File: config.mk
export PLATFORM = ihp-sg13g2
export DESIGN_NAME = bus_region_router_flat
export DESIGN_NICKNAME = d
export VERILOG_FILES = /design/src/rtl/bus_region_router_pkg.sv /design/src/rtl/bus_region_router_if.sv /design/src/rtl/bus_region_router_region_decoder.sv /design/src/rtl/bus_region_router.sv /design/src/flat_wrapper.sv
export SDC_FILE = /design/constraint.sdc
export NUM_CORES = 1
export LEC_CHECK = 0
export ABC_CLOCK_PERIOD_IN_PS = 1600
export BUFFER_PORTS_ARGS = -buffer_cell sg13g2_buf_4
export CAP_MARGIN = 10
export CELL_PAD_IN_SITES_DETAIL_PLACEMENT = 0
export CELL_PAD_IN_SITES_GLOBAL_PLACEMENT = 1
export CORE_ASPECT_RATIO = 1.2
export CORE_MARGIN = 20
export CORE_UTILIZATION = 37
export DETAILED_ROUTE_END_ITERATION = 8
export PLACE_DENSITY_LB_ADDON = 0.12
export SYNTH_ARGS = -nofsm -noshare
export SYNTH_HDL_FRONTEND = slang
export SYNTH_SLANG_ARGS = --single-unit
File: constraint.sdc
create_clock -name clk -period 1.6 [get_ports clk]
set_clock_uncertainty 0.1 [all_clocks]
set_input_delay 0.08 -clock clk [delete_from_list [all_inputs] [get_ports clk]]
set_output_delay 0.08 -clock clk [all_outputs]
set_load 0.005 [all_outputs]
File: src/rtl/bus_region_router_pkg.sv
// Shared state encoding and default region map for the CPU data-port region router.
package bus_router_pkg;

    typedef logic [1:0] state_t;

    localparam state_t ST_IDLE   = 2'd0;
    localparam state_t ST_ACCESS = 2'd1;
    localparam state_t ST_RESP   = 2'd2;
    localparam state_t ST_ERR    = 2'd3;

    localparam logic [31:0] MEM_BASE  = 32'h0000_0000;
    localparam logic [31:0] MEM_LIMIT = 32'hBFFF_FFFF;
    localparam logic [31:0] IO_BASE   = 32'hC000_0000;
    localparam logic [31:0] IO_LIMIT  = 32'hFFFF_FFFF;

    // Width of an encoded slave index; a single slave still needs one bit.
    function automatic int sel_width(input int n);
        return (n > 1) ? $clog2(n) : 1;
    endfunction

endpackage

File: src/rtl/bus_region_router_if.sv
// CPU-side and target-side signals of the region router, bundled as one interface.
interface bus_region_router_if #(
    parameter int ADDR_WIDTH = 32,
    parameter int DATA_WIDTH = 32,
    parameter int NUM_SLAVES = 2
);
    logic [ADDR_WIDTH-1:0]            m_addr;
    logic [DATA_WIDTH-1:0]            m_wdata;
    logic                             m_read;
    logic                             m_write;
    logic [DATA_WIDTH-1:0]            m_rdata;
    logic                             m_ready;
    logic                             m_error;
    logic [NUM_SLAVES*ADDR_WIDTH-1:0] s_addr;
    logic [DATA_WIDTH-1:0]            s_wdata;
    logic [NUM_SLAVES-1:0]            s_read;
    logic [NUM_SLAVES-1:0]            s_write;
    logic [NUM_SLAVES*DATA_WIDTH-1:0] s_rdata;
    logic [NUM_SLAVES-1:0]            s_ready;

    // Environment view: the CPU and the targets around the router.
    modport master (
        output m_addr, m_wdata, m_read, m_write, s_rdata, s_ready,
        input  m_rdata, m_ready, m_error, s_addr, s_wdata, s_read, s_write
    );

    // Router view.
    modport slave (
        input  m_addr, m_wdata, m_read, m_write, s_rdata, s_ready,
        output m_rdata, m_ready, m_error, s_addr, s_wdata, s_read, s_write
    );
endinterface

File: src/rtl/bus_region_router_region_decoder.sv
// Combinational address decoder: in-range test per region, lowest index wins on overlap.
module region_decoder
    import bus_router_pkg::*;
#(
    parameter int ADDR_WIDTH = 32,
    parameter int NUM_SLAVES = 2,
    parameter int SEL_WIDTH  = 1,
    parameter logic [NUM_SLAVES*ADDR_WIDTH-1:0] SLAVE_BASE  = {IO_BASE, MEM_BASE},
    parameter logic [NUM_SLAVES*ADDR_WIDTH-1:0] SLAVE_LIMIT = {IO_LIMIT, MEM_LIMIT}
) (
    input  logic [ADDR_WIDTH-1:0] i_addr,
    output logic [NUM_SLAVES-1:0] o_hit,
    output logic [SEL_WIDTH-1:0]  o_sel,
    output logic                  o_any_hit
);

    logic [NUM_SLAVES-1:0] w_in_range;

    // Inclusive base/limit comparison for every region.
    always_comb begin
        for (int i = 0; i < NUM_SLAVES; i++) begin
            w_in_range[i] = (i_addr >= SLAVE_BASE[i*ADDR_WIDTH +: ADDR_WIDTH]) &&
                            (i_addr <= SLAVE_LIMIT[i*ADDR_WIDTH +: ADDR_WIDTH]);
        end
    end

    // Scan from the top so the lowest matching index is the last one written.
    always_comb begin
        o_any_hit = |w_in_range;
        o_sel     = '0;
        for (int i = NUM_SLAVES - 1; i >= 0; i--) begin
            o_sel = w_in_range[i] ? SEL_WIDTH'(i) : o_sel;
        end
        for (int j = 0; j < NUM_SLAVES; j++) begin
            o_hit[j] = o_any_hit && (o_sel == SEL_WIDTH'(j));
        end
    end

endmodule

File: src/rtl/bus_region_router.sv
// Registered N-way router from the CPU data port to NUM_SLAVES address regions,
// with request/ready handshake, unmapped-address errors and a per-access timeout.
module bus_region_router
    import bus_router_pkg::*;
#(
    parameter int ADDR_WIDTH     = 32,
    parameter int DATA_WIDTH     = 32,
    parameter int NUM_SLAVES     = 2,
    parameter logic [NUM_SLAVES*ADDR_WIDTH-1:0] SLAVE_BASE  = {IO_BASE, MEM_BASE},
    parameter logic [NUM_SLAVES*ADDR_WIDTH-1:0] SLAVE_LIMIT = {IO_LIMIT, MEM_LIMIT},
    parameter int TIMEOUT_CYCLES = 256
) (
    input  logic               clk,
    input  logic               reset,
    bus_region_router_if.slave bus
);

    localparam int SEL_WIDTH = sel_width(NUM_SLAVES);
    localparam int CNT_WIDTH = (TIMEOUT_CYCLES > 0) ? $clog2(TIMEOUT_CYCLES + 1) : 1;
    localparam logic [CNT_WIDTH-1:0] CNT_LAST =
        CNT_WIDTH'((TIMEOUT_CYCLES > 0) ? (TIMEOUT_CYCLES - 1) : 0);

    logic [NUM_SLAVES-1:0]            w_hit;
    logic [SEL_WIDTH-1:0]             w_sel;
    logic                             w_any_hit;
    logic [NUM_SLAVES*ADDR_WIDTH-1:0] w_rebased;
    logic [DATA_WIDTH-1:0]            w_sel_rdata;
    logic                             w_sel_ready;

    state_t                           r_state;
    logic [NUM_SLAVES-1:0]            r_hit;
    logic [SEL_WIDTH-1:0]             r_sel;
    logic                             r_write;
    logic [CNT_WIDTH-1:0]             r_cnt;
    logic [DATA_WIDTH-1:0]            r_m_rdata;
    logic                             r_m_ready;
    logic                             r_m_error;
    logic [NUM_SLAVES*ADDR_WIDTH-1:0] r_s_addr;
    logic [DATA_WIDTH-1:0]            r_s_wdata;
    logic [NUM_SLAVES-1:0]            r_s_read;
    logic [NUM_SLAVES-1:0]            r_s_write;

    region_decoder #(
        .ADDR_WIDTH  (ADDR_WIDTH),
        .NUM_SLAVES  (NUM_SLAVES),
        .SEL_WIDTH   (SEL_WIDTH),
        .SLAVE_BASE  (SLAVE_BASE),
        .SLAVE_LIMIT (SLAVE_LIMIT)
    ) u_decoder (
        .i_addr    (bus.m_addr),
        .o_hit     (w_hit),
        .o_sel     (w_sel),
        .o_any_hit (w_any_hit)
    );

    // Rebased address for every slave; subtraction wraps modulo 2^ADDR_WIDTH.
    always_comb begin
        for (int i = 0; i < NUM_SLAVES; i++) begin
            w_rebased[i*ADDR_WIDTH +: ADDR_WIDTH] =
                bus.m_addr - SLAVE_BASE[i*ADDR_WIDTH +: ADDR_WIDTH];
        end
    end

    // Only the latched target's ready and read data are looked at.
    always_comb begin
        w_sel_ready = |(bus.s_ready & r_hit);
        w_sel_rdata = '0;
        for (int i = 0; i < NUM_SLAVES; i++) begin
            w_sel_rdata = (r_sel == SEL_WIDTH'(i)) ? bus.s_rdata[i*DATA_WIDTH +: DATA_WIDTH]
                                                   : w_sel_rdata;
        end
    end

    // Handshake FSM, request latches, timeout counter and all output registers.
    always_ff @(posedge clk) begin
        if (reset) begin
            r_state   <= ST_IDLE;
            r_hit     <= '0;
            r_sel     <= '0;
            r_write   <= 1'b0;
            r_cnt     <= '0;
            r_m_rdata <= '0;
            r_m_ready <= 1'b0;
            r_m_error <= 1'b0;
            r_s_addr  <= '0;
            r_s_wdata <= '0;
            r_s_read  <= '0;
            r_s_write <= '0;
        end else begin
            case (r_state)
                ST_IDLE: begin
                    if (bus.m_read || bus.m_write) begin
                        r_s_addr  <= w_rebased;
                        r_s_wdata <= bus.m_wdata;
                        r_write   <= bus.m_write;
                        r_hit     <= w_hit;
                        r_sel     <= w_sel;
                        r_cnt     <= '0;
                        // A simultaneous read and write is rejected like an unmapped address.
                        if (w_any_hit && !(bus.m_read && bus.m_write)) begin
                            r_state   <= ST_ACCESS;
                            r_s_read  <= bus.m_write ? '0 : w_hit;
                            r_s_write <= bus.m_write ? w_hit : '0;
                        end else begin
                            r_state   <= ST_ERR;
                            r_m_ready <= 1'b1;
                            r_m_error <= 1'b1;
                            r_m_rdata <= '0;
                        end
                    end else begin
                        r_state <= ST_IDLE;
                    end
                end
                ST_ACCESS: begin
                    if (w_sel_ready) begin
                        r_state   <= ST_RESP;
                        r_s_read  <= '0;
                        r_s_write <= '0;
                        r_m_ready <= 1'b1;
                        r_m_error <= 1'b0;
                        r_m_rdata <= r_write ? '0 : w_sel_rdata;
                    end else if ((TIMEOUT_CYCLES != 0) && (r_cnt == CNT_LAST)) begin
                        r_state   <= ST_ERR;
                        r_s_read  <= '0;
                        r_s_write <= '0;
                        r_m_ready <= 1'b1;
                        r_m_error <= 1'b1;
                        r_m_rdata <= '0;
                    end else begin
                        r_cnt <= r_cnt + CNT_WIDTH'(1);
                    end
                end
                ST_RESP, ST_ERR: begin
                    r_state   <= ST_IDLE;
                    r_m_ready <= 1'b0;
                    r_m_error <= 1'b0;
                    r_m_rdata <= '0;
                end
                default: begin
                    r_state   <= ST_IDLE;
                    r_s_read  <= '0;
                    r_s_write <= '0;
                    r_m_ready <= 1'b0;
                    r_m_error <= 1'b0;
                    r_m_rdata <= '0;
                end
            endcase
        end
    end

    assign bus.m_rdata = r_m_rdata;
    assign bus.m_ready = r_m_ready;
    assign bus.m_error = r_m_error;
    assign bus.s_addr  = r_s_addr;
    assign bus.s_wdata = r_s_wdata;
    assign bus.s_read  = r_s_read;
    assign bus.s_write = r_s_write;

endmodule

File: src/flat_wrapper.sv
// flat-port wrapper written by rule: the top's interface ports become plain ports
module bus_region_router_flat import bus_router_pkg::*;
#(
    parameter int ADDR_WIDTH     = 32,
    parameter int DATA_WIDTH     = 32,
    parameter int NUM_SLAVES     = 2,
    parameter logic [NUM_SLAVES*ADDR_WIDTH-1:0] SLAVE_BASE  = {IO_BASE, MEM_BASE},
    parameter logic [NUM_SLAVES*ADDR_WIDTH-1:0] SLAVE_LIMIT = {IO_LIMIT, MEM_LIMIT},
    parameter int TIMEOUT_CYCLES = 256
)
  (clk, reset, bus_m_addr, bus_m_wdata, bus_m_read, bus_m_write, bus_s_rdata, bus_s_ready, bus_m_rdata, bus_m_ready, bus_m_error, bus_s_addr, bus_s_wdata, bus_s_read, bus_s_write);
  bus_region_router_if #(.ADDR_WIDTH(ADDR_WIDTH), .DATA_WIDTH(DATA_WIDTH), .NUM_SLAVES(NUM_SLAVES)) bus_i ();
  input  logic clk;
  input  logic reset;
  input wire logic [$bits(bus_i.m_addr)-1:0] bus_m_addr;
  input wire logic [$bits(bus_i.m_wdata)-1:0] bus_m_wdata;
  input wire logic [$bits(bus_i.m_read)-1:0] bus_m_read;
  input wire logic [$bits(bus_i.m_write)-1:0] bus_m_write;
  input wire logic [$bits(bus_i.s_rdata)-1:0] bus_s_rdata;
  input wire logic [$bits(bus_i.s_ready)-1:0] bus_s_ready;
  output wire logic [$bits(bus_i.m_rdata)-1:0] bus_m_rdata;
  output wire logic [$bits(bus_i.m_ready)-1:0] bus_m_ready;
  output wire logic [$bits(bus_i.m_error)-1:0] bus_m_error;
  output wire logic [$bits(bus_i.s_addr)-1:0] bus_s_addr;
  output wire logic [$bits(bus_i.s_wdata)-1:0] bus_s_wdata;
  output wire logic [$bits(bus_i.s_read)-1:0] bus_s_read;
  output wire logic [$bits(bus_i.s_write)-1:0] bus_s_write;
  assign bus_i.m_addr = bus_m_addr;
  assign bus_i.m_wdata = bus_m_wdata;
  assign bus_i.m_read = bus_m_read;
  assign bus_i.m_write = bus_m_write;
  assign bus_i.s_rdata = bus_s_rdata;
  assign bus_i.s_ready = bus_s_ready;
  assign bus_m_rdata = bus_i.m_rdata;
  assign bus_m_ready = bus_i.m_ready;
  assign bus_m_error = bus_i.m_error;
  assign bus_s_addr = bus_i.s_addr;
  assign bus_s_wdata = bus_i.s_wdata;
  assign bus_s_read = bus_i.s_read;
  assign bus_s_write = bus_i.s_write;
  bus_region_router #(.ADDR_WIDTH(ADDR_WIDTH), .DATA_WIDTH(DATA_WIDTH), .NUM_SLAVES(NUM_SLAVES), .SLAVE_BASE(SLAVE_BASE), .SLAVE_LIMIT(SLAVE_LIMIT), .TIMEOUT_CYCLES(TIMEOUT_CYCLES)) u_core (.clk(clk), .reset(reset), .bus(bus_i));
endmodule
[After elaboration in Yosys (flattened, before gate mapping)]
Index checks and enable logic that the tools add are counted.
Storage, ports and cells
  flip-flop bits (word level): 149
  output and inout bits: 134
  bits of input ports: 134
  latch bits: 0
  memory bits (read-only): 0
  memories: 0
  word-level logic and storage cells: 78
  memory bits (writable): 0
Operators by class
  order comparisons: 2
  add/subtract/negate cells: 2
  reduce and logical (&&, ||, !) cells: 15
  bitwise logic cells: 2
  shifts and indexed selects: 0
  equality and inequality tests: 10
  divide/modulo/power cells: 0
  multiplexer cells: 35
  multiply operators: 0
Operators with widths (number)
  32-bit 2-to-1 mux: 6
  32-bit one-hot mux with 3 select lines: 1
  32-bit >= comparator (second input constant): 1
  32-bit less-or-equal comparator (second input constant): 1
  32-bit subtractor (second input constant): 1
  9-bit 2-to-1 mux: 3
  2-bit 2-to-1 mux: 12
  9-bit one-hot mux with 2 select lines: 1
  9-bit by 1-bit adder with 9-bit output (second input constant): 1
  9-bit by 8-bit equality test with 1-bit output (second input constant): 1
  2-bit one-hot mux with 2 select lines: 2
  4-bit AND reduction: 2
  1-bit 2-to-1 mux: 7
  2-bit inequality test (second input constant): 3
  1-bit one-hot mux with 3 select lines: 2
  2-bit one-hot mux with 3 select lines: 1
  2-bit OR reduction: 3
  2-bit equality test (second input constant): 2
  1-bit logical AND: 4
  2-bit by 1-bit inequality test with 1-bit output (second input constant): 2
  3-bit by 1-bit inequality test with 1-bit output (second input constant): 1
  3-bit AND reduction: 1
  2-bit bitwise AND: 1
  2-bit by 1-bit equality test with 1-bit output (second input constant): 1
  other kinds (6): 6

[Longest topological paths before layout]
Gate-level depths: netlist of run 1.
  word-level depth: 9
  depth in mapped cells: 8
  depth with buffers taken out: 5

[By module]
A second synthesis of run 1 with hierarchy kept.
Unflattened totals
  cells, all modules: 629
  area, all modules: 10193.1 sq um
By module, submodules not included
  bus_region_router: cells an instance 624, area an instance 10155.0 sq um, seq. area each 5829.7 sq um, times used 1
  region_decoder: cells an instance 5, area an instance 38.1 sq um, seq. area each 0.0 sq um, times used 1

[Least setup slack after synthesis of run 1]
No wires, ideal clock.
  path type: reg2reg
  start: register u_core.r_cnt[0]
  end: register u_core.r_m_rdata[0] (netlist: u_core.bus.m_rdata[0])
  library setup time: 0.119 ns
  data required time: 1.381 ns
  slack: 0.296 ns
  arrival time: 1.086 ns
  period minus slack after synthesis: 1.304 ns
  path buffers: 2
  cell stages (with the launch flop): 8
  cell sequence: dfrbpq_1 buf_8 nand3_1 or4_1 a22oi_1 nor2_2 buf_8 a21o_1
On the way
  cells in the longest elaborated chain, start to end: 3
Ends and longest elaborated chain
  start: declaration: line bus_region_router.sv:34  | logic [CNT_WIDTH-1:0] r_cnt;
  start signal: assignment: line bus_region_router.sv:130  | r_cnt <= r_cnt + CNT_WIDTH'(1);
  9-bit by 8-bit equality test with 1-bit output: line bus_region_router.sv:122  | end else if ((TIMEOUT_CYCLES != 0) && (r_cnt == CNT_LAST)) begin
  3-bit by 1-bit inequality test with 1-bit output (no source line)
  3-bit AND reduction (no source line)
  end signal: assignment: line bus_region_router.sv:121  | r_m_rdata <= r_write ? '0 : w_sel_rdata;
  end: declaration: line bus_region_router.sv:35  | logic [DATA_WIDTH-1:0] r_m_rdata;
No other way between the ends.
A chain may end at the register's enable or synchronous reset.

[Worst setup path in the final report of run 1]
  start: register u_core.r_sel
  end: register u_core.r_m_rdata[16] (netlist: u_core.bus.m_rdata[16])
On the way
  cells in the longest elaborated chain, start to end: 4
Ends and longest elaborated chain
  start: declaration: line bus_region_router.sv:32  | logic [SEL_WIDTH-1:0] r_sel;
  start signal: assignment: line bus_region_router.sv:97  | r_sel <= w_sel;
  32-bit 2-to-1 mux: line bus_region_router.sv:69  | w_sel_rdata = (r_sel == SEL_WIDTH'(i)) ? bus.s_rdata[i*DATA_WIDTH +: DATA_WIDTH]
  32-bit 2-to-1 mux: line bus_region_router.sv:121
  32-bit 2-to-1 mux: line bus_region_router.sv:115  | if (w_sel_ready) begin
  32-bit one-hot mux with 3 select lines: line bus_region_router.sv:90  | case (r_state)
No other way between the ends.

==> reports/qor.csv, run 1 <==
stage,metric,value,unit
status,outcome,finished with violations,
status,violated checks,max-fanout violations,
placement,Final GP Congestion,0.5950,
sta,Final Slew Violations,0,
sta,Worst Max-Slew Pin Slew,263.2,ps
logic_synthesis,most common library cells after synthesis,"sg13g2_nand2_1 (143), sg13g2_dfrbpq_1 (118), sg13g2_a21oi_1 (113)",
logic_synthesis,most instantiated library cell after synthesis,sg13g2_nand2_1,
global_route,global-route wire length before repair,46.02,mm
finish,"Core Util, Final",69.36,%
worst_setup_path,number of buffers and inverters on the critical path,4,
clock_tree,total number of H-tree levels,5,
sta,headroom to the max-slew limit,89.50,%
sta,final hold violations,0,
clock_tree,clock insertion delay at the later pin of the skew report,370,ps
power_and_ir_drop,ratio of total power to cell area,532.5,mW/mm²
sta,crit share post-route,90.72,%
logic_synthesis,post-synth top area share,56.87,%
worst_setup_path,category of the worst setup path launch point,flip-flop,
finish,fraction of layout cells with a size suffix above 1,27.49,%
route,post-route DRC violation count,0,
global_route,number of global-route vias before repair,6378,
worst_setup_path,crit-path cells,buf_2 > buf_2 > buf_1 > nor2b_1 > a21oi_1 > dlygate4sd3_1 > nor2_1 > a21o_1,
sta,pins over their fanout limit,1,
worst_setup_path,crit-path most repeated cell,sg13g2_buf_2,
global_route,leftover overflow at the end of global routing,0,
route,Metal3 WL post-DR,12.73,mm
logic_synthesis,Post-synth top flop,sg13g2_dfrbpq_1,
floorplanning,number of tap instances,0,
clock_tree,TritonCTS clock tree,built,
route,DRT antenna net count,0,
logic_synthesis,number of warning messages in the yosys log,1,
logic_synthesis,number of standard cells after synthesis,625,
sta,clock period minus final worst setup slack,1452,ps
flow_run,max capacitance violation total,0,
finish,Layout Cells excl Fill,1197,
finish,total number of nets in the final design,1323,
logic_synthesis,synthesized area per cell,16.26,µm²
worst_setup_path,type of destination of the critical path,flip-flop,
route,first-iteration detailed-routing DRC count,253,
placement,DPL Wire Length,23.32,mm
floorplanning,Die Area,0.04238,mm²
route,Metal4 wirelength from detailed routing,516,µm
route,wire length per cell,25.35,µm
worst_setup_path,crit-path max FO,8,
clock_tree,number of buffers between clock root and the deepest sink,3,
global_route,largest net degree at the start of global routing,17,
floorplanning,number of top-level pins,268,
logic_synthesis,Area contributors post-synth,"sg13g2_dfrbpq_1 (57%), sg13g2_nand2_1 (10%), sg13g2_a21oi_1 (10%)",
placement,count of buffers from port buffering,267,
floorplanning,horizontal extent of the die,191.3,µm
global_route,antenna violations before repair,0,
power_and_ir_drop,highest ir drop seen on vdd,9.618,mV
finish,count of inserted antenna diode cells,0,
worst_setup_path,category of the critical setup timing path,reg2reg,
clock_tree,root buffer cell,sg13g2_buf_8,
logic_synthesis,main combinational cell family by area after synthesis,simple AND/OR/NAND/NOR gates,
worst_setup_path,cell type group with the largest total delay on the critical path,buffers and inverters,
clock_tree,clock-pin slew reported for the worst setup and hold paths after clock tree synthesis,20,ps
power_and_ir_drop,leakage,0.7111,µW
route,Metal2 wire length,17.10,mm
placement,post-placement cell count,1003,
sta,smallest hold slack,164.4,ps
floorplanning,cell row count,47,
logic_synthesis,proportion of synthesized area in mux cells,0.1785,%
clock_tree,Clock Sink Count,118,
hold_path,HP Class,in2reg,
sta,setup repair after global routing missed its margin,no,
logic_synthesis,xor and xnor fraction of the mapped netlist area,0.2856,%
route,highest metal layer with signal wires,Metal4,
worst_setup_path,data required time at the worst endpoint,1750,ps
logic_synthesis,cell area after technology mapping,0.01016,mm²
logic_synthesis,Unique masters post-synth,28,
sta,achievable clock frequency,688.9,MHz
route,total routed wirelength,30.34,mm
finish,area overhead of the layout relative to synthesis,82.72,%
floorplanning,Die Y,221.6,µm
logic_synthesis,"post-synthesis share of cell area spent on and, or, nand and nor gates",20.46,%
sta,"Setup violations, final",0,
logic_synthesis,sequential fraction of the synthesis area,56.87,%
floorplanning,Floorplan Core Area,0.02678,mm²
worst_setup_path,library cell contributing the largest single delay on the critical path,sg13g2_dlygate4sd3_1,
worst_setup_path,"Data arrival, critical path",1600,ps
route,total number of vias,5899,
route,first-pass detailed-route iteration total,4,
logic_synthesis,top cell type by total area after synthesis,sg13g2_dfrbpq_1,
worst_setup_path,CP peak stage delay,380,ps
sta,Total Negative Setup Slacks,0,ps
global_route,Total Routing Usage GR,9.688,%
clock_tree,CTS buffer count,49,
floorplanning,Initial Utilization,37.96,%
logic_synthesis,#FFs+latches synth,118,
logic_synthesis,area fraction in compound gates after synthesis,15.56,%
route,via density per instance,4.928,
-- registers in the layout (all words and copies together), names as in the netlist --
register / flops
u_core.r_sel: 1
u_core.bus.s_addr: 34
u_core.r_hit: 1
u_core.bus.s_wdata: 32
u_core.r_cnt: 9
u_core.r_write: 1
u_core.bus.m_error: 1
u_core.bus.m_rdata: 32
u_core.bus.m_ready: 1
u_core.bus.s_read: 2
u_core.bus.s_write: 2
u_core.r_state: 2
-- worst register-to-register path, stage delays in order (launching register included) --
cell and delay [ps]:
sg13g2_dfrbpq_1 180, sg13g2_buf_2 120, sg13g2_buf_2 140, sg13g2_buf_1 150, sg13g2_nor2b_1 60, sg13g2_a21oi_1 70, sg13g2_dlygate4sd3_1 380, sg13g2_nor2_1 30
sg13g2_a21o_1 100
-- cell families after synthesis --
family          count (synthesis)
other cells                     1
flops                         118
compound gates                160
buf+inv                        82
xor+xnor                        2
mux                             1
simple gates                  261
-- metrics by stage --
stage               total power (µW)  worst slack (ps)  instance area (µm²)
finish                          9890             148.5                18570
global route                   10270             37.30                18570
CTS                             9930             78.00                18520
detailed placement              5528             117.5                14790
global placement                5503             189.9                14790
floorplan                       4862             295.6                11010
-- path summary, 6_finish.rpt --
path                            depth (start not counted)  slack (ps)            start                      to
worst min register to register                          2         180  u_core.r_cnt[8]         u_core.r_cnt[8]
worst max register to register                          8         150     u_core.r_sel  u_core.bus.m_rdata[16]
worst max-delay path                                    8         150     u_core.r_sel  u_core.bus.m_rdata[16]
worst min-delay path                                    4         160  bus_m_wdata[26]  u_core.bus.s_wdata[26]
-- power by group --
part	switching (µW)	total, µW	internal (µW)
logic	577	1370	797
clock network	1160	4140	2980
registers	100	4380	4280
total	1840	9890	8050
-- repair_timing --
action / CTS / global route
resized for setup: 0 / 1
hold buffers: 133 / 0
setup buffers: 0 / 2
endpoints found under the hold margin: 113 / 0
endpoints found under the setup margin: 0 / 8
-- placed cells by master (no fill, tap or decap), drive strengths merged --
cell type    instances
nand3b               1
nand3                1
nor4                 4
and3                 1
a22oi                4
nor2b               33
nand4                4
dfrbpq             118
mux2                 1
xor2                 1
dlygate4sd3        133
inv                 14
nand2b               5
o21ai                9
a21o                34
buf                390
nor2                53
and2                 4
nor3                 6
xnor2                1
or2                  1
tiehi              118
a21oi              113
or4                  5
nand2              143
-- layer usage --
layer,GRT usage (%),up-vias
Metal5,0,-
Metal4,0.2776,0
Metal3,13.99,63
Metal2,25.95,2673
Metal1,-,3163
-- cell type report --
cell class,count,area (µm²)
tie,118,856.4
clock buffer,49,1504
fill,1201,8205
clock inverter,10,54.43
inverter,4,21.77
sequential,118,5781
timing repair buffer,474,6646
multi-input combinational,424,3709
Power figures use the tool's default switching activity.
==> run 2: changes to the inputs <==
PLACE_DENSITY = 0.8   (was unset)
PLACE_DENSITY_LB_ADDON = unset   (was 0.12)
==> run 2 against run 1 <==
The run still ends with max-fanout violations unresolved. Total power increased by 0.17%. Critical path type unchanged. Wire length decreased by 0.72%. Fmax decreased by 2.3%. Critical endpoint is now u_core.bus.m_rdata[10]. Highest routed layer is now Metal5. Clock power about the same. Sequential share of layout area increased by 0.073 points. Combinational power about the same. Via count decreased by 2.0%. Cell area decreased by 0.23%. Die area unchanged.
==> reports/qor.csv, run 2 (synthesized netlist as in run 1, its figures left out) <==
stage,metric,value,unit
clock_tree,TritonCTS clock tree,built,
floorplanning,number of tap instances,0,
floorplanning,number of top-level pins,268,
finish,Layout Cells excl Fill,1191,
status,outcome,finished with violations,
placement,post-placement cell count,999,
clock_tree,CTS buffer count,49,
sta,pins over their fanout limit,1,
power_and_ir_drop,highest ir drop seen on vdd,12.00,mV
worst_setup_path,"Data arrival, critical path",1630,ps
clock_tree,total number of H-tree levels,5,
route,DRT antenna net count,0,
floorplanning,horizontal extent of the die,191.3,µm
clock_tree,root buffer cell,sg13g2_buf_8,
global_route,Total Routing Usage GR,9.432,%
finish,count of inserted antenna diode cells,0,
route,via density per instance,4.855,
route,Metal4 wirelength from detailed routing,514,µm
route,post-route DRC violation count,0,
route,Metal3 WL post-DR,12.90,mm
worst_setup_path,category of the critical setup timing path,reg2reg,
finish,area overhead of the layout relative to synthesis,82.29,%
worst_setup_path,category of the worst setup path launch point,flip-flop,
finish,total number of nets in the final design,1317,
power_and_ir_drop,ratio of total power to cell area,534.6,mW/mm²
finish,number of fillers in the final layout,1249,
floorplanning,Die Area,0.04238,mm²
sta,crit share post-route,92.90,%
sta,headroom to the max-slew limit,88.08,%
route,Metal2 wire length,16.70,mm
floorplanning,Die Y,221.6,µm
sta,"Setup violations, final",0,
finish,fraction of layout cells with a size suffix above 1,28.04,%
floorplanning,cell row count,47,
sta,Worst Max-Slew Pin Slew,299.0,ps
clock_tree,number of buffers between clock root and the deepest sink,3,
flow_run,max capacitance violation total,0,
status,violated checks,max-fanout violations,
sta,Total Negative Setup Slacks,0,ps
placement,count of buffers from port buffering,267,
finish,post-route cell area,0.01853,mm²
finish,footprint of the multi-input gates,0.003709,mm²
sta,clock period minus final worst setup slack,1486,ps
sta,Final Slew Violations,0,
finish,"commonest cells after routing, fill and taps aside","sg13g2_buf_4 (268), sg13g2_nand2_1 (143), sg13g2_dlygate4sd3_1 (133)",
clock_tree,setup repair bufs after CTS,0,
global_route,leftover overflow at the end of global routing,0,
clock_tree,clock-pin slew reported for the worst setup and hold paths after clock tree synthesis,20,ps
route,first-iteration detailed-routing DRC count,170,
global_route,antenna violations before repair,0,
finish,number of flip-flops in the largest register,34,
placement,DPL Wire Length,22.51,mm
worst_setup_path,crit-path max FO,8,
floorplanning,Floorplan Core Area,0.02678,mm²
placement,Final GP Congestion,0.5978,
global_route,largest net degree at the start of global routing,17,
finish,Storage cell area,0.005781,mm²
route,total routed wirelength,30.12,mm
sta,achievable clock frequency,672.8,MHz
hold_path,HP Class,in2reg,
sta,setup repair after global routing missed its margin,no,
placement,standard cell area after detailed placement,0.01479,mm²
sta,final hold violations,0,
power_and_ir_drop,leakage,0.7040,µW
worst_setup_path,data required time at the worst endpoint,1740,ps
clock_tree,clock insertion delay at the later pin of the skew report,360,ps
finish,"leading cell type in the layout, fill and taps excluded",sg13g2_buf_4,
floorplanning,Initial Utilization,37.96,%
global_route,global-route wire length before repair,44.77,mm
worst_setup_path,type of destination of the critical path,flip-flop,
global_route,number of global-route vias before repair,6147,
route,total number of vias,5782,
route,first-pass detailed-route iteration total,4,
clock_tree,Clock Sink Count,118,
route,wire length per cell,25.29,µm
[run 2: cell count changes in the layout (fill, tap and decap cells not counted)]
cell	change
sg13g2_buf_1	-11
sg13g2_buf_2	+5
sg13g2_buf_4	+1
sg13g2_buf_8	-1
[run 2: metal layers]
metal,track usage [%],up-vias,part of all wire [%]
Metal1,-,3149,-
Metal2,24.56,2572,55
Metal3,14.08,59,43
Metal4,0.3737,2,1.7
Metal5,0,-,0.010
[run 2: final timing paths]
| path | start | endpoint | slack, ps | cells after the start |
|---|---|---|---|---|
| max | u_core.r_sel | u_core.bus.m_rdata[10] | 110 | 7 |
| min reg2reg | u_core.r_cnt[8] | u_core.r_cnt[8] | 170 | 2 |
| max reg2reg | u_core.r_sel | u_core.bus.m_rdata[10] | 110 | 7 |
| min | bus_s_ready[1] | u_core.r_cnt[7] | 20 | 5 |
[run 2: per-stage QoR]
stage | util, % | hold WS (ps) | setup WS (ps) | power [µW]
after floorplan | - | 85.76 | 295.6 | 4862
after global placement | 55.23 | 151.0 | 209.5 | 5528
after detailed placement | 55.23 | 152.2 | 185.5 | 5534
after CTS | 69.16 | 5.257 | 37.81 | 9946
after global routing | 69.20 | 34.83 | 47.81 | 10260
final | 69.20 | 18.06 | 113.6 | 9906
[run 2: cell type report]
type	count	share of cell area [%]
tie	118	4.622
multi-input combinational	424	20.02
sequential	118	31.20
clock inverter	10	0.2938
clock buffer	49	8.118
timing repair buffer	468	35.63
inverter	4	0.1175
[run 2: timing repair]
item,4_1_cts,5_1_grt
gates resized for setup,0,5
setup endpoints to repair,0,4
hold buffers,133,0
hold endpoints to repair,109,0
[run 2: critical path, stage by stage (launching register included)]
cell,delay (ps)
sg13g2_dfrbpq_1,240
sg13g2_buf_2,160
sg13g2_buf_2,150
sg13g2_nor2b_1,60
sg13g2_a21oi_1,110
sg13g2_dlygate4sd3_1,410
sg13g2_nor2_1,40
sg13g2_a21o_1,100
[run 2: where the power goes]
group | switching, µW | internal (µW)
Clock | 1180 | 2970
Combinational | 576 | 800
Sequential | 98.5 | 4280
